Note: the PDK is modified. The flow below ran on ASAP7 with modified .lib files, in which the cells' delays, pin capacitances and power were randomly rescaled. The results are therefore not those of the original ASAP7. The other PDK files (.lef, .gds, wire RC) are unchanged.

**src/rtl/ex_mem_reg_pkg.sv**
```systemverilog
// rtl/ex_mem_reg_pkg.sv - shared constants for the EX/MEM pipeline boundary
package ex_mem_reg_pkg;

   localparam int DW_DEFAULT = 16;
   localparam int RW_DEFAULT = 4;

   // Bit positions inside ex_flag_we, ordered {V,Z,N}
   localparam int FLAG_V = 2;
   localparam int FLAG_Z = 1;
   localparam int FLAG_N = 0;

   localparam logic [2:0] COND_NE  = 3'b000;
   localparam logic [2:0] COND_EQ  = 3'b001;
   localparam logic [2:0] COND_GT  = 3'b010;
   localparam logic [2:0] COND_LT  = 3'b011;
   localparam logic [2:0] COND_GTE = 3'b100;
   localparam logic [2:0] COND_LTE = 3'b101;
   localparam logic [2:0] COND_OV  = 3'b110;
   localparam logic [2:0] COND_UN  = 3'b111;

endpackage

```
**src/rtl/ex_mem_reg_branch_cond.sv**
```systemverilog
// rtl/ex_mem_reg_branch_cond.sv - branch condition evaluation against committed flags
module branch_cond
   import ex_mem_reg_pkg::*;
(
   input  logic [2:0] cond,
   input  logic       flagV,
   input  logic       flagZ,
   input  logic       flagN,
   output logic       condMet
);

   always_comb begin
      condMet = 1'b0;
      case (cond)
         COND_NE:  condMet = !flagZ;
         COND_EQ:  condMet = flagZ;
         COND_GT:  condMet = !flagZ && !flagN;
         COND_LT:  condMet = flagN;
         COND_GTE: condMet = flagZ || !flagN;
         COND_LTE: condMet = flagN || flagZ;
         COND_OV:  condMet = flagV;
         COND_UN:  condMet = 1'b1;
         default:  condMet = 1'b0;
      endcase
   end

endmodule

```
**src/rtl/ex_mem_reg.sv**
```systemverilog
// rtl/ex_mem_reg.sv - EX/MEM pipeline register with flag register and branch redirect
module ex_mem_reg
   import ex_mem_reg_pkg::*;
#(
   parameter int DW = DW_DEFAULT,
   parameter int RW = RW_DEFAULT
) (
   input  logic          clk,
   input  logic          rst,
   input  logic          stall,
   input  logic          flush,
   input  logic          ex_valid,
   input  logic [DW-1:0] ex_alu_result,
   input  logic [DW-1:0] ex_add_result,
   input  logic          ex_v,
   input  logic          ex_z,
   input  logic          ex_n,
   input  logic [2:0]    ex_flag_we,
   input  logic          ex_is_branch,
   input  logic [2:0]    ex_cond,
   input  logic [DW-1:0] ex_p1,
   input  logic [RW-1:0] ex_dst,
   input  logic          ex_reg_we,
   input  logic          ex_mem_re,
   input  logic          ex_mem_we,
   input  logic          ex_hlt,
   output logic          mem_valid,
   output logic          mem_reg_we,
   output logic          mem_mem_re,
   output logic          mem_mem_we,
   output logic          mem_hlt,
   output logic [DW-1:0] mem_alu_result,
   output logic [DW-1:0] mem_store_data,
   output logic [RW-1:0] mem_dst,
   output logic          br_taken,
   output logic [DW-1:0] br_target,
   output logic          flag_v,
   output logic          flag_z,
   output logic          flag_n
);

   logic advance;
   logic squash;
   logic condMet;
   logic flagCommit;

   assign advance    = !stall;
   assign squash     = flush || !ex_valid;
   // Branches evaluate flags but never write them
   assign flagCommit = !squash && !ex_is_branch;

   // Uses committed flags: a setter in the previous cycle is already visible here
   branch_cond uBranchCond (
      .cond    (ex_cond),
      .flagV   (flag_v),
      .flagZ   (flag_z),
      .flagN   (flag_n),
      .condMet (condMet)
   );

   always_ff @(posedge clk) begin
      if (rst) begin
         mem_valid      <= 1'b0;
         mem_reg_we     <= 1'b0;
         mem_mem_re     <= 1'b0;
         mem_mem_we     <= 1'b0;
         mem_hlt        <= 1'b0;
         mem_alu_result <= '0;
         mem_store_data <= '0;
         mem_dst        <= '0;
         br_taken       <= 1'b0;
         br_target      <= '0;
      end else if (advance) begin
         if (squash) begin
            mem_valid      <= 1'b0;
            mem_reg_we     <= 1'b0;
            mem_mem_re     <= 1'b0;
            mem_mem_we     <= 1'b0;
            mem_hlt        <= 1'b0;
            mem_alu_result <= '0;
            mem_store_data <= '0;
            mem_dst        <= '0;
            br_taken       <= 1'b0;
            br_target      <= '0;
         end else begin
            mem_valid      <= 1'b1;
            mem_reg_we     <= ex_reg_we;
            mem_mem_re     <= ex_mem_re;
            mem_mem_we     <= ex_mem_we;
            mem_hlt        <= ex_hlt;
            mem_alu_result <= ex_alu_result;
            mem_store_data <= ex_p1;
            mem_dst        <= ex_dst;
            br_taken       <= ex_is_branch && condMet;
            br_target      <= ex_add_result;
         end
      end
   end

   always_ff @(posedge clk) begin
      if (rst) begin
         flag_v <= 1'b0;
         flag_z <= 1'b0;
         flag_n <= 1'b0;
      end else if (advance && flagCommit) begin
         if (ex_flag_we[FLAG_V]) flag_v <= ex_v;
         if (ex_flag_we[FLAG_Z]) flag_z <= ex_z;
         if (ex_flag_we[FLAG_N]) flag_n <= ex_n;
      end
   end

endmodule

```
**config.mk**
```make
export PLATFORM = asap7
export DESIGN_NAME = ex_mem_reg
export DESIGN_NICKNAME = d
export VERILOG_FILES = /design/src/rtl/ex_mem_reg_pkg.sv /design/src/rtl/ex_mem_reg_branch_cond.sv /design/src/rtl/ex_mem_reg.sv
export SDC_FILE = /design/constraint.sdc
export NUM_CORES = 1
export LEC_CHECK = 0
export ABC_AREA = 1
export BUFFER_PORTS_ARGS = -buffer_cell BUFx2_ASAP7_75t_R
export CORE_MARGIN = 1
export CORE_UTILIZATION = 51
export CORNER = WC
export CTS_BUF_LIST = BUFx8_ASAP7_75t_R
export DETAILED_ROUTE_END_ITERATION = 8
export PLACE_DENSITY = 0.93
export SLEW_MARGIN = 0
export SYNTH_ARGS = -nofsm -noshare
export SYNTH_HDL_FRONTEND = slang
export SYNTH_SLANG_ARGS = --single-unit
export TNS_END_PERCENT = 100
export WC_NLDM_LIB_FILES = /design/modified/asap7sc7p5t_AO_RVT_SS_nldm_211120.lib /design/modified/asap7sc7p5t_INVBUF_RVT_SS_nldm_220122.lib /design/modified/asap7sc7p5t_OA_RVT_SS_nldm_211120.lib /design/modified/asap7sc7p5t_SIMPLE_RVT_SS_nldm_211120.lib /design/modified/asap7sc7p5t_SEQ_RVT_SS_nldm_220123.lib
```
**constraint.sdc**
```tcl
# times in ps, capacitances in fF
create_clock -name clk -period 465 [get_ports clk]
set_input_delay 69.75 -clock clk [delete_from_list [all_inputs] [get_ports clk]]
set_output_delay 69.75 -clock clk [all_outputs]
set_load 0.5 [all_outputs]
```
**asap7_excerpts/config.mk**
```make
# Some lines of asap7/config.mk
# The design's config.mk overrides what is set with ?=.
export DONT_USE_CELLS          = *x1p*_ASAP7* *xp*_ASAP7*
export DONT_USE_CELLS          += SDF* ICG*
export IO_PLACER_H             ?= M4
export IO_PLACER_V             ?= M5
export MIN_ROUTING_LAYER       ?= M2
export MIN_CLK_ROUTING_LAYER   ?= M4
export MAX_ROUTING_LAYER       ?= M7
```
**asap7_excerpts/tech.lef**
```lef
# Some lines of asap7/lef/asap7_tech_1x_201209.lef
LAYER M1
  TYPE ROUTING ;
  DIRECTION VERTICAL ;
  PITCH 0.036 ;
  WIDTH 0.018 ;
END M1
LAYER M2
  TYPE ROUTING ;
  DIRECTION HORIZONTAL ;
  WIDTH 0.018 ;
  PITCH 0.045 0.036 ;
END M2
LAYER M3
  TYPE ROUTING ;
  DIRECTION VERTICAL ;
  PITCH 0.036 ;
  WIDTH 0.018 ;
END M3
LAYER M4
  TYPE ROUTING ;
  DIRECTION HORIZONTAL ;
  PITCH 0.048 ;
  WIDTH 0.024 ;
END M4
LAYER M5
  TYPE ROUTING ;
  DIRECTION VERTICAL ;
  PITCH 0.048 ;
  WIDTH 0.024 ;
END M5
LAYER M6
  TYPE ROUTING ;
  DIRECTION HORIZONTAL ;
  PITCH 0.064 ;
  WIDTH 0.032 ;
END M6
LAYER M7
  TYPE ROUTING ;
  DIRECTION VERTICAL ;
  PITCH 0.064 ;
  WIDTH 0.032 ;
  TYPE ROUTING ;
  DIRECTION VERTICAL ;
END M7
# Some lines of asap7/lef/asap7sc7p5t_28_R_1x_220121a.lef
SITE asap7sc7p5t
  CLASS CORE ;
  SIZE 0.054 BY 0.270 ;
END asap7sc7p5t
```
**asap7_excerpts/setRC.tcl**
```tcl
# Some lines of asap7/setRC.tcl
# Resistance in kohm and capacitance in fF, per um of wire. Final timing uses extracted values instead.
set_layer_rc -layer M2 -resistance 4.62311E-02 -capacitance 1.84542E-01
set_layer_rc -layer M3 -resistance 3.63251E-02 -capacitance 1.53955E-01
set_layer_rc -layer M4 -resistance 2.03083E-02 -capacitance 1.89434E-01
set_layer_rc -layer M5 -resistance 1.93005E-02 -capacitance 1.71593E-01
set_layer_rc -layer M6 -resistance 1.18619E-02 -capacitance 1.76146E-01
set_layer_rc -layer M7 -resistance 1.25311E-02 -capacitance 1.47030E-01
set_wire_rc -signal -resistance 3.23151E-02 -capacitance 1.73323E-01
set_wire_rc -clock -resistance 5.13971E-02 -capacitance 1.44549E-01
```
**asap7_excerpts/modified/cells.lib**
```liberty
/* modified .lib: these are not the original PDK's values */
/* An excerpt, not the whole library; the values are the modified ones that the flow read. Cells:
   for some kinds of gate, the type with the most instances after synthesis (run 1). Some cells of
   the worst setup path after layout (run 1) are included. Delay tables are given for some arcs of
   that path, cut to the rows and columns near its slews and loads. Further tables are examples,
   with their first few index points only. All files have the units and conditions of the first.
   Everything else is left out. */
/* /design/modified/asap7sc7p5t_AO_RVT_SS_nldm_211120.lib (modified) */
library (asap7sc7p5t_AO_RVT_SS_nldm_211120) {
  delay_model : table_lookup;
  capacitive_load_unit (1,ff);
  leakage_power_unit : "1pW";
  time_unit : "1ps";
  voltage_unit : "1V";
  nom_voltage : 0.63;
  lu_table_template (delay_template_7x7_x1) {
    variable_1 : input_net_transition;
    variable_2 : total_output_net_capacitance;
  }
  power_lut_template (power_template_7x7_x1) {
    variable_1 : input_transition_time;
    variable_2 : total_output_net_capacitance;
  }
  cell (AO22x2_ASAP7_75t_R) {
    area : 0.1458;
    leakage_power () {
      value : 3267.08;
    }
    pin (Y) {
      direction : output;
      function : "(A1 * A2) + (B1 * B2)";
      max_capacitance : 92.16;
      timing () {
        related_pin : "A1";
        timing_sense : positive_unate;
        timing_type : combinational;
        cell_rise (delay_template_7x7_x1) {
          index_1 ("5, 10");
          index_2 ("1.44, 2.88");
          values ( \
            "61.0602, 72.5685", \
            "63.6541, 75.1596" \
          );
        }
      }
      internal_power () {
        related_pin : "B2";
        when : "(!A1 * !A2 * B1)";
        rise_power (power_template_7x7_x1) {
          index_1 ("5, 10");
          index_2 ("1.44, 2.88");
          values ( \
            "0.081421, 0.0850114", \
            "0.0802424, 0.0835218" \
          );
        }
      }
    }
    pin (A1) {
      direction : input;
      capacitance : 0.456709;
    }
    pin (A2) {
      direction : input;
      capacitance : 0.501284;
    }
    pin (B1) {
      direction : input;
      capacitance : 0.489187;
    }
    pin (B2) {
      direction : input;
      capacitance : 0.527206;
    }
  }
}
/* /design/modified/asap7sc7p5t_INVBUF_RVT_SS_nldm_220122.lib (modified) */
library (asap7sc7p5t_INVBUF_RVT_SS_nldm_211120) {
  lu_table_template (delay_template_7x7_x1) {
    variable_1 : input_net_transition;
    variable_2 : total_output_net_capacitance;
  }
  power_lut_template (power_template_7x7_x1) {
    variable_1 : input_transition_time;
    variable_2 : total_output_net_capacitance;
  }
  cell (BUFx3_ASAP7_75t_R) {
    area : 0.08748;
    pin (Y) {
      direction : output;
      function : "A";
      max_capacitance : 92.16;
      timing () {
        related_pin : "A";
        timing_sense : positive_unate;
        timing_type : combinational;
        cell_rise (delay_template_7x7_x1) {
          index_1 ("5, 10, 20");
          index_2 ("1.44, 2.88");
          values ( \
            "32.2023, 37.8271", \
            "34.8434, 40.4441", \
            "40.4432, 46.0069" \
          );
        }
        cell_fall (delay_template_7x7_x1) {
          index_1 ("20, 40, 80");
          index_2 ("1.44, 2.88");
          values ( \
            "44.8287, 49.8797", \
            "55.1884, 60.2009", \
            "70.9745, 76.4677" \
          );
        }
      }
    }
    pin (A) {
      direction : input;
      capacitance : 0.740511;
    }
  }
  cell (BUFx6f_ASAP7_75t_R) {
    area : 0.1458;
    leakage_power () {
      value : 10410.2;
    }
    pin (Y) {
      direction : output;
      function : "A";
      max_capacitance : 184.32;
    }
    pin (A) {
      direction : input;
      capacitance : 1.41024;
    }
  }
  cell (INVx1_ASAP7_75t_R) {
    area : 0.04374;
    leakage_power () {
      value : 1336.53;
    }
    pin (Y) {
      direction : output;
      function : "!A";
      max_capacitance : 46.08;
      internal_power () {
        related_pin : "A";
        rise_power (power_template_7x7_x1) {
          index_1 ("5, 10, 20");
          index_2 ("0.72, 1.44, 2.88");
          values ( \
            "0.0690324, 0.0700981, 0.0708557", \
            "0.0670591, 0.0685781, 0.0694711", \
            "0.0647979, 0.0658481, 0.0669672" \
          );
        }
      }
    }
    pin (A) {
      direction : input;
      capacitance : 0.798697;
    }
  }
  cell (INVx2_ASAP7_75t_R) {
    area : 0.05832;
    pin (Y) {
      direction : output;
      function : "!A";
      max_capacitance : 92.16;
      timing () {
        related_pin : "A";
        timing_sense : negative_unate;
        timing_type : combinational;
        cell_rise (delay_template_7x7_x1) {
          index_1 ("20, 40, 80");
          index_2 ("1.44, 2.88");
          values ( \
            "19.4805, 26.1747", \
            "25.7901, 35.1579", \
            "34.0704, 47.0486" \
          );
        }
      }
    }
    pin (A) {
      direction : input;
      capacitance : 1.53092;
    }
  }
}
/* /design/modified/asap7sc7p5t_OA_RVT_SS_nldm_211120.lib (modified) */
library (asap7sc7p5t_OA_RVT_SS_nldm_211120) {
  lu_table_template (delay_template_7x7_x1) {
    variable_1 : input_net_transition;
    variable_2 : total_output_net_capacitance;
  }
  cell (OAI21x1_ASAP7_75t_R) {
    area : 0.11664;
    leakage_power () {
      value : 3073.83;
    }
    pin (Y) {
      direction : output;
      function : "(!A1 * !A2) + (!B)";
      max_capacitance : 46.08;
      timing () {
        related_pin : "A1";
        timing_sense : negative_unate;
        timing_type : combinational;
        cell_rise (delay_template_7x7_x1) {
          index_1 ("5, 10, 20");
          index_2 ("0.72, 1.44");
          values ( \
            "22.3659, 29.2867", \
            "24.4539, 31.3418", \
            "28.9316, 35.8369" \
          );
        }
      }
    }
    pin (A1) {
      direction : input;
      capacitance : 1.07965;
    }
    pin (A2) {
      direction : input;
      capacitance : 0.918085;
    }
    pin (B) {
      direction : input;
      capacitance : 1.22594;
    }
  }
}
/* /design/modified/asap7sc7p5t_SIMPLE_RVT_SS_nldm_211120.lib (modified) */
library (asap7sc7p5t_SIMPLE_RVT_SS_nldm_211120) {
  lu_table_template (delay_template_7x7_x1) {
    variable_1 : input_net_transition;
    variable_2 : total_output_net_capacitance;
  }
  cell (AND2x2_ASAP7_75t_R) {
    area : 0.08748;
    leakage_power () {
      value : 3771.63;
    }
    pin (Y) {
      direction : output;
      function : "(A * B)";
      max_capacitance : 92.16;
      timing () {
        related_pin : "A";
        timing_sense : positive_unate;
        timing_type : combinational;
        cell_rise (delay_template_7x7_x1) {
          index_1 ("5, 10");
          index_2 ("1.44, 2.88");
          values ( \
            "30.3148, 36.3933", \
            "31.8425, 37.9179" \
          );
        }
      }
    }
    pin (A) {
      direction : input;
      capacitance : 0.519095;
    }
    pin (B) {
      direction : input;
      capacitance : 0.56885;
    }
  }
  cell (NAND2x1_ASAP7_75t_R) {
    area : 0.08748;
    leakage_power () {
      value : 1142.29;
    }
    pin (Y) {
      direction : output;
      function : "(!A) + (!B)";
      max_capacitance : 46.08;
      timing () {
        related_pin : "A";
        timing_sense : negative_unate;
        timing_type : combinational;
        cell_rise (delay_template_7x7_x1) {
          index_1 ("5, 10, 20");
          index_2 ("0.72, 1.44");
          values ( \
            "29.7395, 39.1695", \
            "33.0062, 42.5171", \
            "40.0347, 49.488" \
          );
        }
      }
    }
    pin (A) {
      direction : input;
      capacitance : 1.22087;
    }
    pin (B) {
      direction : input;
      capacitance : 1.22027;
    }
  }
  cell (NOR2x1_ASAP7_75t_R) {
    area : 0.08748;
    leakage_power () {
      value : 1974.69;
    }
    pin (Y) {
      direction : output;
      function : "(!A * !B)";
      max_capacitance : 46.08;
      timing () {
        related_pin : "A";
        timing_sense : negative_unate;
        timing_type : combinational;
        cell_rise (delay_template_7x7_x1) {
          index_1 ("5, 10, 20");
          index_2 ("0.72, 1.44");
          values ( \
            "21.3354, 28.45", \
            "23.8325, 30.9999", \
            "28.1554, 35.3764" \
          );
        }
      }
    }
    pin (A) {
      direction : input;
      capacitance : 1.32569;
    }
    pin (B) {
      direction : input;
      capacitance : 1.34747;
    }
  }
  cell (OR2x2_ASAP7_75t_R) {
    area : 0.08748;
    leakage_power () {
      value : 2193.59;
    }
    pin (Y) {
      direction : output;
      function : "(A) + (B)";
      max_capacitance : 92.16;
      timing () {
        related_pin : "A";
        timing_sense : positive_unate;
        timing_type : combinational;
        cell_rise (delay_template_7x7_x1) {
          index_1 ("5, 10");
          index_2 ("1.44, 2.88");
          values ( \
            "33.661, 40.5079", \
            "36.0909, 42.9313" \
          );
        }
      }
    }
    pin (A) {
      direction : input;
      capacitance : 0.482495;
    }
    pin (B) {
      direction : input;
      capacitance : 0.496557;
    }
  }
}
/* /design/modified/asap7sc7p5t_SEQ_RVT_SS_nldm_220123.lib (modified) */
library (asap7sc7p5t_SEQ_RVT_SS_nldm_220123) {
  lu_table_template (delay_template_7x7) {
    variable_1 : input_net_transition;
    variable_2 : total_output_net_capacitance;
  }
  power_lut_template (passive_power_template_7x1) {
    variable_1 : input_transition_time;
  }
  cell (DFFHQNx1_ASAP7_75t_R) {
    area : 0.2916;
    leakage_power () {
      value : 3840.85;
    }
    pin (QN) {
      direction : output;
      function : "IQN";
      max_capacitance : 46.08;
      timing () {
        related_pin : "CLK";
        timing_sense : non_unate;
        timing_type : rising_edge;
        cell_fall (delay_template_7x7) {
          index_1 ("10, 20, 40, 80");
          index_2 ("1.44, 2.88, 5.76");
          values ( \
            "124.124, 144.677, 174.578", \
            "129.806, 150.344, 180.256", \
            "140.525, 161.068, 190.986", \
            "157.215, 177.749, 207.664" \
          );
        }
      }
    }
    pin (CLK) {
      direction : input;
      capacitance : 0.473436;
      internal_power () {
        when : "(!D * !QN)";
        fall_power (passive_power_template_7x1) {
          index_1 ("5, 10, 20");
          values ( \
            "0.392633, 0.390803, 0.387239" \
          );
        }
      }
    }
    pin (D) {
      direction : input;
      capacitance : 0.55621;
    }
    ff (IQN,IQNN) {
      clocked_on : "CLK";
      next_state : "!D";
    }
  }
}
```
# results with the modified .lib
Yosys cells after proc, flatten, opt, wreduce, memory -nomap -nowiden
Index checks and enable logic that the tools add are counted.
Storage, ports and cells
  register bits: 61
  input port bits: 71
  output and inout bits: 61
  logic and storage cells: 48
Cells by class
  equality and inequality tests: 7
  multiplexer cells: 11
  reduce and logical (&&, ||, !) cells: 17
Operator list (number)
  $mux W16: 3
  $eq A3 B3 Y1 const B: 4
  $pmux W1 S8: 1
  $eq A3 B2 Y1 const B: 2
  $logic_not A1 Y1: 6
  $mux W1: 6
  $reduce_and A2 Y1: 3
  $logic_and A1 B1 Y1: 4
  $mux W4: 1
  $eq A3 B1 Y1 const B: 1
  $logic_not A3 Y1: 1
  $logic_or A1 B1 Y1: 3

Longest topological paths before layout
Gate-level depths: netlist (run 1).
  word-level depth: 6
  depth in mapped cells: 7
  gate-level depth less buffers: 7

Modules after synthesis
From an unflattened synthesis (run 1), not the netlist that was laid out.
Second synthesis, totals
  cell total of the unflattened synthesis: 414
  area, all modules: 46.641 µm²
Modules (own cells, without submodules)
  ex_mem_reg: instances 1, cells an instance 398, area an instance 45.081 µm², seq. area each 17.788 µm²
  branch_cond: instances 1, cells an instance 16, area an instance 1.560 µm², seq. area each 0.000 µm²

Least setup slack after synthesis (run 1)
OpenSTA, ideal clock, no wires.
  kind: register -> register
  from: reg flag_n
  to: reg br_taken
  library setup time: 45.0 ps
  data arrival time: 396.7 ps
  data required time: 420.0 ps
  setup slack: 23.3 ps
  cell stages (with the launch flop): 7
  buffers on the path: 0
  period minus slack after synthesis: 441.7 ps
  path through: DFFHQNx1 > INVx1 > AND2x2 > AOI21x1 > AOI21x1 > OAI21x1 > AND2x2
On the way
  cells in the longest elaborated chain, start to end: 5
  elaborated cells between the ends (all ways): 7
  classes of those cells: mux (2); reduce/logical (5)
RTL lines
  from (decl): line ex_mem_reg.sv:39  | output logic flag_n
  from (signal assigned): line ex_mem_reg.sv:108  | if (ex_flag_we[FLAG_N]) flag_n <= ex_n;
  $logic_not A1 Y1: line ex_mem_reg_branch_cond.sv:17, ex_mem_reg_branch_cond.sv:19
  $logic_or A1 B1 Y1 / $logic_and A1 B1 Y1 (equally long branches): line ex_mem_reg_branch_cond.sv:19, ex_mem_reg_branch_cond.sv:17
  $pmux W1 S8 *: line ex_mem_reg_branch_cond.sv:14  | case (cond)
  $logic_and A1 B1 Y1 *: line ex_mem_reg.sv:94  | br_taken <= ex_is_branch && condMet;
  $mux W1 *: line ex_mem_reg.sv:74  | if (squash) begin
  to (signal assigned): line ex_mem_reg.sv:94
  to (decl): line ex_mem_reg.sv:35  | output logic br_taken,
Mark *: on every way between the ends. The rest lies on a longest branch, timed or not.
A chain may end at the register's enable or synchronous reset.

Worst setup path in the final report (run 1)
  from: reg flag_z
  to: out flag_z
RTL lines
  from (decl): line ex_mem_reg.sv:38  | output logic flag_z,
  from (signal assigned): line ex_mem_reg.sv:107  | if (ex_flag_we[FLAG_Z]) flag_z <= ex_z;
No word-level cell between the ends.

The excerpt's cells in the synthesized netlist (run 1)
Instances and area
  INVx1: number 125, area 5.468 µm²
  DFFHQNx1: number 61, area 17.788 µm²
  NAND2x1: number 58, area 5.074 µm²
  AO22x2: number 43, area 6.269 µm²
  BUFx6f: number 9, area 1.312 µm²
  AND2x2: number 9, area 0.787 µm²
  OAI21x1: number 4, area 0.467 µm²
  NOR2x1: number 4, area 0.350 µm²
  OR2x2: number 1, area 0.087 µm²
  INVx2: number 1, area 0.058 µm²
  other types (9): number 33, area 4.199 µm²
  total: number 348, area 41.859 µm²

Cell delays on the worst setup path of the routed design (run 1)
With extracted wires. A load is pins plus wire; the timer also models wire resistance, so a delay can differ from the table's value at that load.
Start of the path
  kind: register -> output
  launch clock arrival: 121.4 ps
Arc by arc
  DFFHQNx1: arc CLK -> QN, edges rise -> fall, wire delay to the input 0.0 ps, input transition 33.1 ps, fanout 2, output load 1.55 fF, cell delay 138.3 ps, output arrival 259.7 ps
  BUFx3: arc A -> Y, edges fall -> fall, wire delay to the input 0.1 ps, input transition 64.7 ps, fanout 2, output load 2.36 fF, cell delay 68.3 ps, output arrival 328.1 ps
  INVx2: arc A -> Y, edges fall -> rise, wire delay to the input 0.2 ps, input transition 26.1 ps, fanout 1, output load 0.78 fF, cell delay 17.9 ps, output arrival 346.2 ps
  BUFx3: arc A -> Y, edges rise -> rise, wire delay to the input 0.1 ps, input transition 18.1 ps, fanout 1, output load 0.66 fF, cell delay 36.3 ps, output arrival 382.6 ps
End of the path
  data arrival time: 382.6 ps
  data required time: 395.2 ps
  setup slack: 12.6 ps

# results with the modified .lib
==> results of run 1 <==
[synthesized netlist by cell type, drive strengths merged]
| cell | number | area share |
|---|---|---|
| INV | 126 | 0.13 |
| DFFHQN | 61 | 0.42 |
| NAND2 | 58 | 0.12 |
| AO22 | 56 | 0.19 |
| BUF | 18 | 0.063 |
| AND2 | 9 | 0.019 |
| AND3 | 5 | 0.013 |
| NOR2 | 4 | 0.0084 |
| OAI21 | 4 | 0.011 |
| OA21 | 3 | 0.0073 |
| AOI21 | 2 | 0.0056 |
| AO21 | 1 | 0.0021 |
| OR2 | 1 | 0.0021 |
[final timing paths]
path              endpoint  slack, ps     start  cells past startpoint
hold reg to reg   br_taken        213  br_taken                      4
hold / removal      flag_z         30      ex_z                      3
setup / recovery    flag_z         13    flag_z                      3
setup reg to reg  br_taken         20    flag_z                      7
[worst max-delay path, delay by kind of cell (launching register included)]
family	cells	cell delay (ps)
buffers and inverters	3	122
flip-flops	1	138
[where the power goes]
group / switching (W) / internal, W / total, W
Combinational: 0.0000165 / 0.0000119 / 0.0000292
Clock: 0.0000484 / 0.0000477 / 0.0000962
Sequential: 0.00000106 / 0.000109 / 0.000111
[sequential cells by signal, indices dropped and copies added (netlist names), 4 cells and up]
name,cells
br_target,16
mem_alu_result,16
mem_store_data,16
mem_dst,4
[area by class of cell]
cell class | count | share of cell area
timing repair buffer | 138 | 0.192
sequential | 61 | 0.332
clock inverter | 6 | 0.00625
multi-input combinational | 143 | 0.297
clock buffer | 10 | 0.0326
tap | 66 | 0.0359
inverter | 126 | 0.104
[through the flow]
step / cell area [µm²] / cells / hold WS (ps) / power, W / util
after floorplan: 41.9 / 348 / 119 / 0.000135 / -
after global placement: 51.3 / 531 / 166 / 0.000143 / 0.638
after detailed placement: 51.3 / 531 / 167 / 0.000144 / 0.638
after CTS: 53.5 / 549 / 30.2 / 0.000238 / 0.666
after global routing: 53.6 / 550 / 26.8 / 0.000244 / 0.667
final: 53.6 / 550 / 30.1 / 0.000236 / 0.667
[layer usage]
layer	vias to the layer above	wire length [µm]	share of wire	GRT usage
M4	61	130	0.16	0.0673
M2	1530	286	0.35	0.163
M1	1292	-	-	-
M3	215	336	0.42	0.149
M6	0	0	0	0
M5	0	55	0.068	0.0348
M7	-	0	0	0
[logic make-up (layout without fill, tap and decap cells)]
family / Yosys count / count (layout) / synth area share
compound gates: 66 / 66 / 0.217
buf+inv: 144 / 280 / 0.195
flops: 61 / 61 / 0.425
simple gates: 77 / 77 / 0.164
[repair_timing]
action	in CTS	in global routing
setup buffers	2	1
endpoints found under the setup margin	3	1
resized for setup	1	2
==> results by group, run 1 <==
Clocking
  – CTS tree: built
  – Clk slew on worst S/H paths: around 33 ps
  – Hold_buf cts: 0
  – Clk Latency, worst-skew pair: between 100 and 150 ps
  – Longest Clk Path Bufs: 2
  – Cts bufs inserted: 9
  – CTS root buf: BUFx8
  – H-tree levels: 3
  – Clk sinks: 61

Route
  – Post-Route WL: 808 µm
  – Drt via density: approximately 5.6
  – Vias: between 3000 and 4000
  – Detail Route Antenna Nets: 0
  – Starting DRT DRC Count: 38
  – DR pass1 iterations: 3
  – WL/cell: between 1 and 1.5 µm
  – Post-route DRC: 0

STA
  – Rel. slew slack: 0.408
  – Setup_tns: 0 ps
  – Fmax: 2210 MHz
  – Worst Clk Skew: 8.06 ps
  – Number of setup violations in the final report: 0
  – Final worst setup slack: roughly 13 ps
  – Worst-Margin Slew: around 190 ps
  – Max-slew violations: 0
  – Fin. Hold Viols: 0
  – Minimum clock period: between 400 and 500 ps
  – Final worst-path cycle share: 0.973

Finish
  – Multi-input gate area: between 15 and 20 µm²
  – Area growth from synthesis to layout: 28.1%
  – FF+latch area: between 15 and 20 µm²
  – Post-layout nets: between 500 and 600
  – Antenna diode count: 0
  – Fillers: between 400 and 500
  – Share of layout cells above drive strength 1: 0.438
  – Leading cell type in the layout, fill and taps excluded: BUFx2
  – Commonest cells after routing, fill and taps aside: BUFx2 (132), INVx1 (125), DFFHQNx1 (61), NAND2x1 (58), AO22x2 (43)

Synth
  – Seq cells post-synth: 61
  – Post-Synthesis Cell Area: ~42 µm²
  – Yosys warns: 1
  – Mapped Avg Cell Area: approximately 0.12 µm²
  – Unique cell type count in the Yosys netlist: 19
  – Number of standard cells after synthesis: approximately 350
  – Syn_nets: ~420
  – Sequential fraction of the synthesis area: 0.425

Critical path
  – CP startpoint kind: flop
  – CP max stage delay: 138 ps
  – Critical Path RT: 395 ps
  – Crit-path cells: BUFx3 -> INVx2 -> BUFx3
  – Most used cell, CP: BUFx3
  – CP max-delay cell: DFFHQNx1
  – CP max FO: 2
  – CP Data Arrival Time: between 300 and 400 ps
  – Setup CP Type: flop to output pin
  – CP endpoint kind: output pin

Pwr
  – Static Leak: ~1100 nW
  – Power Density: around 4400 nW/µm²
  – VDD IR-drop max: approximately 0.0021 V

Die
  – IO Pins: ~130
  – Core area: 80.4 µm²
  – FP Rows: 33
  – Starting Density: 0.521
  – Horiz. Die Dim: around 11 µm
  – Total die area: ~120 µm²
  – Chip Height: about 11 µm

Placed design
  – DP HPWL: 609 µm
  – Pre-CTS WS: -25.1 ps
  – GPL Wtd Cong: roughly 0.55
  – Port Buffers: 131

GRT
  – Congestion Overflow GR: 0
  – Overall Global Routing Usage: 0.0832
  – Largest net degree at the start of global routing: 62
  – First-pass GRT wire length: ~1.3 mm
  – Vias in the first global route: about 3100

Min path
  – Hold/Removal Path Class: input pin to flop

Status
  – Status: completed

Flow run
  – Max-cap viol count: 0
Note: power is estimated with default switching activity, not from simulation.
==> run 2, diff against run 1 <==
--- a/config.mk
+++ b/config.mk
@@ -5,14 +5,14 @@
 export SDC_FILE = /design/constraint.sdc
 export NUM_CORES = 1
 export LEC_CHECK = 0
-export ABC_AREA = 1
+export ABC_AREA = 0
 export BUFFER_PORTS_ARGS = -buffer_cell BUFx2_ASAP7_75t_R
 export CORE_MARGIN = 1
-export CORE_UTILIZATION = 51
+export CORE_UTILIZATION = 50
 export CORNER = WC
 export CTS_BUF_LIST = BUFx8_ASAP7_75t_R
 export DETAILED_ROUTE_END_ITERATION = 8
-export PLACE_DENSITY = 0.93
+export PLACE_DENSITY = 0.94
 export SLEW_MARGIN = 0
 export SYNTH_ARGS = -nofsm -noshare
 export SYNTH_HDL_FRONTEND = slang
==> constraint.sdc (replaced) <==
# times in ps, capacitances in fF
create_clock -name clk -period 465 [get_ports clk]
set_input_delay 69.75 -clock clk [delete_from_list [all_inputs] [get_ports clk]]
set_output_delay 69.75 -clock clk [all_outputs]
set_load 5 [all_outputs]
# results with the modified .lib
==> run 2 against run 1 <==
The run now ends with negative setup slack unresolved. Hold slack improved by 3.9 ps. Non-clock buffer count increased by 1. Clock skew decreased by 7.9 ps. Routed wire length decreased by 0.62%. Register-to-register slack got worse by 19 ps. Final cell count decreased by 12%. Setup slack got worse by 35 ps. Count of clock-buffer cells in the layout increased by 2. Clock power increased by 8%. Flip-flop and latch count unchanged. Total power increased by 3.8%.
==> results by group, run 2 <==
Route
  – WL M4: 98 µm (-25%)
  – Post-route DRC: 0 (unchanged)
  – DR pass1 iterations: 2 (-1)
  – Post-Route WL: 803 µm (-0.62%)
  – WL/cell: 1.66 µm (+13%)
  – Detail Route Antenna Nets: 0 (unchanged)
  – Wl on M2: 289 µm (+1.0%)
  – M3 wire length: 347 µm (+3.3%)
  – Starting DRT DRC Count: 31 (-18%)
  – Vias: 2920 (-5.7%)
  – Drt via density: 6.05 (+7.3%)

Die
  – FP Rows: 31 (-6.1%)
  – IO Pins: 132 (unchanged)
  – Horiz. Die Dim: 10.6 µm (-4.0%)
  – Starting Density: 0.517 (-0.00423)
  – Total die area: 113 µm² (-7.8%)
  – Chip Height: 10.6 µm (-4.0%)
  – Core area: 71.9 µm² (-11%)

STA
  – Fin. Hold Viols: 0 (unchanged)
  – Number of setup violations in the final report: 2 (+2)
  – Rel. slew slack: 0.552 (+0.143)
  – Worst Clk Skew: 0.127 ps (-7.93 ps)
  – Final worst setup slack: -22.3 ps (-35.0 ps)
  – RSZ-0062 raised after global routing: yes
  – Minimum clock period: 487 ps (+35.0 ps)
  – WHS: 34.0 ps (+3.87 ps)
  – Final worst-path cycle share: 1.05 (+0.0752)
  – Fmax: 2050 MHz (-7.2%)
  – Worst-Margin Slew: 143 ps (-45.9 ps)
  – Max-slew violations: 0 (unchanged)

Finish
  – Post-layout nets: 487 (-11%)
  – Top Registers: br_target (16), mem_alu_result (16), mem_store_data (16)
  – Leading cell type in the layout, fill and taps excluded: BUFx2
  – Antenna diode count: 0 (unchanged)
  – Commonest cells after routing, fill and taps aside: BUFx2 (130), INVx1 (67), DFFHQNx1 (61), AND2x2 (57), AO22x1 (56)
  – Area growth from synthesis to layout: 35.6%
  – Share of layout cells above drive strength 1: 0.530 (+0.0917)

Clocking
  – Clk sinks: 61 (unchanged)
  – CTS root buf: BUFx8
  – Cts bufs inserted: 9 (unchanged)
  – Clk Latency, worst-skew pair: 118 ps (-3 ps)
  – CTS tree: built
  – Longest Clk Path Bufs: 2 (unchanged)
  – Clk slew on worst S/H paths: 35 ps (+2 ps)
  – Hold_buf cts: 0 (unchanged)
  – H-tree levels: 3 (unchanged)

Critical path
  – Critical Path RT: 395 ps (about the same)
  – Reg-to-reg startpoint: flag_z
  – Worst flop-to-flop path endpoint: br_taken
  – CP endpoint kind: output pin
  – Worst Setup EP: flag_z
  – CP Data Arrival Time: 418 ps (+35 ps)
  – Setup CP Type: flop to output pin
  – CP startpoint kind: flop
  – R2R depth: 4 (-3)
  – CP max FO: 3 (+1)
  – Critical Path Start: flag_z
  – Flop2flop setup slack: 1 ps (-19 ps)

Flow run
  – Max-cap viol count: 0 (unchanged)

Pwr
  – Power Density: 4870 nW/µm² (+11%)
  – VDD IR-drop max: 0.00160 V (-24%)
  – Static Leak: 1110 nW (+0.34%)

Synth
  – Main synth FF type: DFFHQNx1
  – Post-Synthesis Cell Area: 37.1 µm² (-11%)
  – Async set-or-reset flop fraction in the synthesized netlist: 0 (unchanged)
  – Seq cells post-synth: 61 (unchanged)
  – Area share of the largest cell type after synthesis: 0.479 (+0.0541)
  – Mapped Avg Cell Area: 0.130 µm² (+8.3%)
  – Ranking of synthesized cells by area: DFFHQNx1 (48%), AO22x1 (20%), AND2x2 (13%)
  – Unique cell type count in the Yosys netlist: 19 (unchanged)
  – Sequential fraction of the synthesis area: 0.479 (+0.0541)
  – Post-synth top cells: INVx1 (68), DFFHQNx1 (61), AND2x2 (57)
  – Most frequent cell after synthesis: INVx1
  – Yosys warns: 1 (unchanged)
  – Syn_nets: 356 (-15%)
  – Number of standard cells after synthesis: 285 (-18%)
  – Dominant cell type by area after synthesis: DFFHQNx1

Min path
  – HP Start: ex_p1[4]
  – Hold/Removal Path Class: input pin to flop

GRT
  – First-pass GRT wire length: 1.27 mm (-3.9%)
  – Overall Global Routing Usage: 0.0876 (+0.00444)
  – Congestion Overflow GR: 0 (unchanged)
  – Largest net degree at the start of global routing: 38 (-39%)
  – Vias in the first global route: 2932 (-6.4%)

Placed design
  – GPL Wtd Cong: 0.563 (+3.1%)
  – DP HPWL: 628 µm (+3.1%)
  – Pre-CTS WS: -19.3 ps (+5.76 ps)
  – Port Buffers: 131 (unchanged)

Status
  – Status: finished, violations left
  – Failing checks: negative setup slack
-- run 2: changes by cell type in the layout (fill, tap and decap cells not counted), sizes merged, moves of 2 or more --
cell,delta
INV,-58
NAND2,-56
AND2,+48
OR4,+5
NOR2,-4
OA211,+4
OAI21,-4
BUF,+3
OA21,-3
AND3,-2
AOI21,-2
OR3,+2
-- run 2: worst min path at each step --
stage	end	slack, ps	cells after the start
2_1_floorplan	br_target[0]	130	2
3_3_place_gp	br_target[8]	171	3
3_5_place_dp	br_target[8]	172	3
4_1_cts	mem_store_data[4]	35	3
5_1_grt	mem_store_data[4]	32	3
6_report	mem_store_data[4]	34	3
-- run 2: area by class of cell --
cell class,instances,area (µm²)
multi-input combinational,135,14.9
sequential,61,17.8
timing repair buffer,139,10.4
clock buffer,12,2.10
clock inverter,4,0.219
tap,62,1.81
fill,354,21.5
inverter,70,3.13
-- run 2: metal layers --
layer | track usage | up-vias | share of wire
M4 | 0.0468 | 72 | 0.12
M1 | - | 1178 | -
M6 | 0 | 0 | 0
M7 | 0 | - | 0
M5 | 0.0476 | 0 | 0.083
M3 | 0.162 | 218 | 0.43
M2 | 0.176 | 1452 | 0.36
-- run 2: worst max-delay path: stages (launching register included) --
cell and delay (ps):
DFFHQNx1 153, INVx2 41, BUFx3 57, BUFx6f 47
-- run 2: cell families (layout without fill, tap and decap cells) --
logic type | count (synthesis) | after routing | synth area share
compound gates | 64 | 64 | 0.227
buf+inv | 89 | 225 | 0.121
flops | 61 | 61 | 0.479
simple gates | 71 | 71 | 0.173
-- run 2: power by group --
| part | switching (W) | internal (W) |
|---|---|---|
| clock | 0.0000477 | 0.0000561 |
| sequential | 0.00000110 | 0.000109 |
| combinational | 0.0000173 | 0.0000123 |
-- run 2: what timing repair did --
item                       4_1_cts  5_1_grt
gates resized for setup          9        0
setup endpoints to repair        3        3
setup buffers                    0        0
gates cloned                     0        0
-- run 2: through the flow --
stage | TNS, ps | power [W] | utilization | instances | area, µm²
global route | -58.7 | 0.000251 | 0.701 | 483 | 50.3
floorplan | -59.6 | 0.000133 | - | 285 | 37.1
CTS | -29.2 | 0.000245 | 0.701 | 483 | 50.3
detailed placement | -362 | 0.000145 | 0.666 | 467 | 47.8
global placement | -39.8 | 0.000145 | 0.666 | 467 | 47.8
finish | -24.4 | 0.000245 | 0.701 | 483 | 50.3
==> run 3, diff against run 2 <==
==> constraint.sdc (replaced) <==
# times in ps, capacitances in fF
create_clock -name clk -period 465 [get_ports clk]
set_input_delay 46.5 -clock clk [delete_from_list [all_inputs] [get_ports clk]]
set_output_delay 46.5 -clock clk [all_outputs]
set_load 5 [all_outputs]
# results with the modified .lib
==> run 3 against run 2 <==
The run still ends with negative setup slack unresolved. Clock skew up 5.7 ps. Total power fell by 3.3%. First-iteration DRC count grew 130%. Routed wire length grew 0.12%. Non-clock buffer count decreased by 1. Clock power decreased by 8%. Via count decreased by 1.3%. Sequential share of layout area grew 0.34 points. Final cell count fell by 0.41%. Global-route usage rose by 0.20 points. Hold slack lost 22 ps. Largest cell class unchanged. Largest power group unchanged.
==> results by group, run 3 (synthesis results as in run 2) <==
STA
  – Minimum clock period: 489 ps (+2.10 ps)
  – Worst-Margin Slew: 202 ps (+59.0 ps)
  – Max-slew violations: 0 (unchanged)
  – Number of setup violations in the final report: 2 (unchanged)
  – Rel. slew slack: 0.367 (-0.184)
  – WHS: 12.5 ps (-21.5 ps)
  – Final worst-path cycle share: 1.05 (+0.00451)
  – Final worst setup slack: -24.4 ps (-2.10 ps)
  – RSZ-0062 raised after global routing: yes
  – Worst Clk Skew: 5.87 ps (+5.75 ps)
  – Fmax: 2040 MHz (-0.43%)
  – Fin. Hold Viols: 0 (unchanged)

Route
  – WL M4: 97 µm (-1.0%)
  – WL/cell: 1.67 µm (+0.54%)
  – Detail Route Antenna Nets: 0 (unchanged)
  – M3 wire length: 366 µm (+5.5%)
  – Post-route DRC: 0 (unchanged)
  – Starting DRT DRC Count: 70 (+130%)
  – Vias: 2883 (-1.3%)
  – DR pass1 iterations: 3 (+1)
  – Wl on M2: 279 µm (-3.5%)
  – Drt via density: 5.99 (-0.86%)
  – Post-Route WL: 804 µm (+0.12%)

Critical path
  – CP max-delay cell: DFFHQNx1
  – CP max stage delay: 157 ps (+5 ps)
  – Critical Path RT: 545 ps (+150 ps)
  – CP endpoint kind: flop
  – Setup CP Type: flop to flop
  – Crit path max-delay family: compound AO/OA/AOI/OAI gates
  – CP max FO: 3 (unchanged)
  – WP buf/inv: 0 (-3)
  – CP Data Arrival Time: 570 ps (+152 ps)
  – CP startpoint kind: flop
  – Crit-path cells: OA211x2 -> NAND2x1 -> AND4x1 -> AO33x2

Clocking
  – CTS root buf: BUFx8
  – CTS tree: built
  – Clk Latency, worst-skew pair: 121 ps (+2 ps)
  – H-tree levels: 3 (unchanged)
  – Longest Clk Path Bufs: 2 (unchanged)
  – Cts bufs inserted: 9 (unchanged)
  – Hold_buf cts: 0 (unchanged)
  – Clk sinks: 61 (unchanged)
  – Clk slew on worst S/H paths: 32 ps (-3 ps)

Die
  – Horiz. Die Dim: 10.6 µm (unchanged)
  – Starting Density: 0.517 (unchanged)
  – Chip Height: 10.6 µm (unchanged)
  – FP Rows: 31 (unchanged)
  – Total die area: 113 µm² (unchanged)
  – IO Pins: 132 (unchanged)
  – Core area: 71.9 µm² (unchanged)

Pwr
  – VDD IR-drop max: 0.00145 V (-9.3%)
  – Combinational share of power: 0.128 (+0.004)
  – P_int: 0.000169 W (-4.8%)
  – Sequential share of power: 0.467 (+0.015)
  – Power Density: 4750 nW/µm² (-2.4%)
  – Psw: 0.0000667 W (+0.82%)
  – Clk pwr share: 0.405 (-0.019)
  – Static Leak: 1080 nW (-2.7%)
  – Sw Ratio: 0.281 (+0.0115)

GRT
  – Congestion Overflow GR: 0 (unchanged)
  – First-pass GRT wire length: 1.28 mm (+1.2%)
  – Overall Global Routing Usage: 0.0896 (+0.00203)
  – Vias in the first global route: 2984 (+1.8%)
  – Largest net degree at the start of global routing: 39 (+2.6%)

Status
  – Status: finished, violations left
  – Failing checks: negative setup slack

Finish
  – Top Registers: br_target (16), mem_alu_result (16), mem_store_data (16)
  – Commonest cells after routing, fill and taps aside: BUFx2 (132), INVx1 (67), DFFHQNx1 (61), AND2x2 (57), AO22x1 (56)
  – Leading cell type in the layout, fill and taps excluded: BUFx2
  – Share of layout cells above drive strength 1: 0.527 (-0.00224)
  – Post-layout nets: 486 (-0.21%)
  – Antenna diode count: 0 (unchanged)
  – Util after Layout: 0.694 (-0.00669)
  – Area growth from synthesis to layout: 34.3%

Min path
  – Hold/Removal Path Class: input pin to flop

Flow run
  – Max-cap viol count: 0 (unchanged)

Placed design
  – DP HPWL: 624 µm (-0.59%)
  – Port Buffers: 131 (unchanged)
  – GPL Wtd Cong: 0.551 (-2.1%)
-- run 3: changes by cell type in the layout (fill, tap and decap cells not counted) --
| cell | change |
|---|---|
| BUFx2 | +2 |
| BUFx5 | +1 |
| INVx3 | +1 |
| BUFx6f | -2 |
| BUFx8 | -2 |
| BUFx3 | -2 |
-- run 3: metrics by stage --
step / total power, W / instance area, µm² / std cells / TNS, ps / setup slack (ps)
2_1_floorplan: 0.000133 / 37.1 / 285 / -59.6 / -59.6
6_report: 0.000237 / 49.9 / 481 / -30.6 / -24.4
5_1_grt: 0.000244 / 49.9 / 481 / -53.0 / -29.6
3_5_place_dp: 0.000145 / 47.8 / 466 / -13.3 / -13.3
3_3_place_gp: 0.000145 / 47.8 / 466 / 0 / 6.72
4_1_cts: 0.000238 / 49.8 / 481 / -29.3 / -21.6
-- run 3: final cells by class --
cell class	count	area, µm²
clock buffers	10	1.75
repair buffers	138	10.2
clock inverters	5	0.306
fillers	376	22.0
inverters	70	3.12
flip-flops and latches	61	17.8
well taps	62	1.81
multi-input cells	135	14.9
-- run 3: power by group through the flow --
stage                     sequential, W   clock, W  combinational, W
after floorplan                0.000115          0         0.0000185
after global placement         0.000115          0         0.0000298
after detailed placement       0.000115          0         0.0000303
after CTS                      0.000111  0.0000966         0.0000305
after global routing           0.000111   0.000101         0.0000319
final                          0.000111  0.0000960         0.0000303
-- run 3: layer usage --
metal,share of wire,track usage,vias up
M6,0,0,0
M2,0.35,0.174,1432
M1,-,-,1175
M5,0.075,0.0461,0
M4,0.12,0.0486,80
M7,0,0,-
M3,0.46,0.172,196
-- run 3: worst min-delay path, cell delays in order --
cell    delay [ps]
BUFx2           34
AO22x1          56
AND2x2          34
-- run 3: path summary, 6_finish.rpt --
kind | from | to | slack [ps] | cells after the start
max reg2reg | flag_z | br_taken | -24 | 4
min reg2reg | flag_v | flag_v | 199 | 2
min | ex_add_result[14] | br_target[14] | 12 | 3
max | flag_z | br_taken | -24 | 4
-- run 3: what timing repair did --
action	CTS	global route
pin swaps	0	0
gates resized for setup	1	1
endpoints found under the setup margin	2	3
setup buffers	0	0
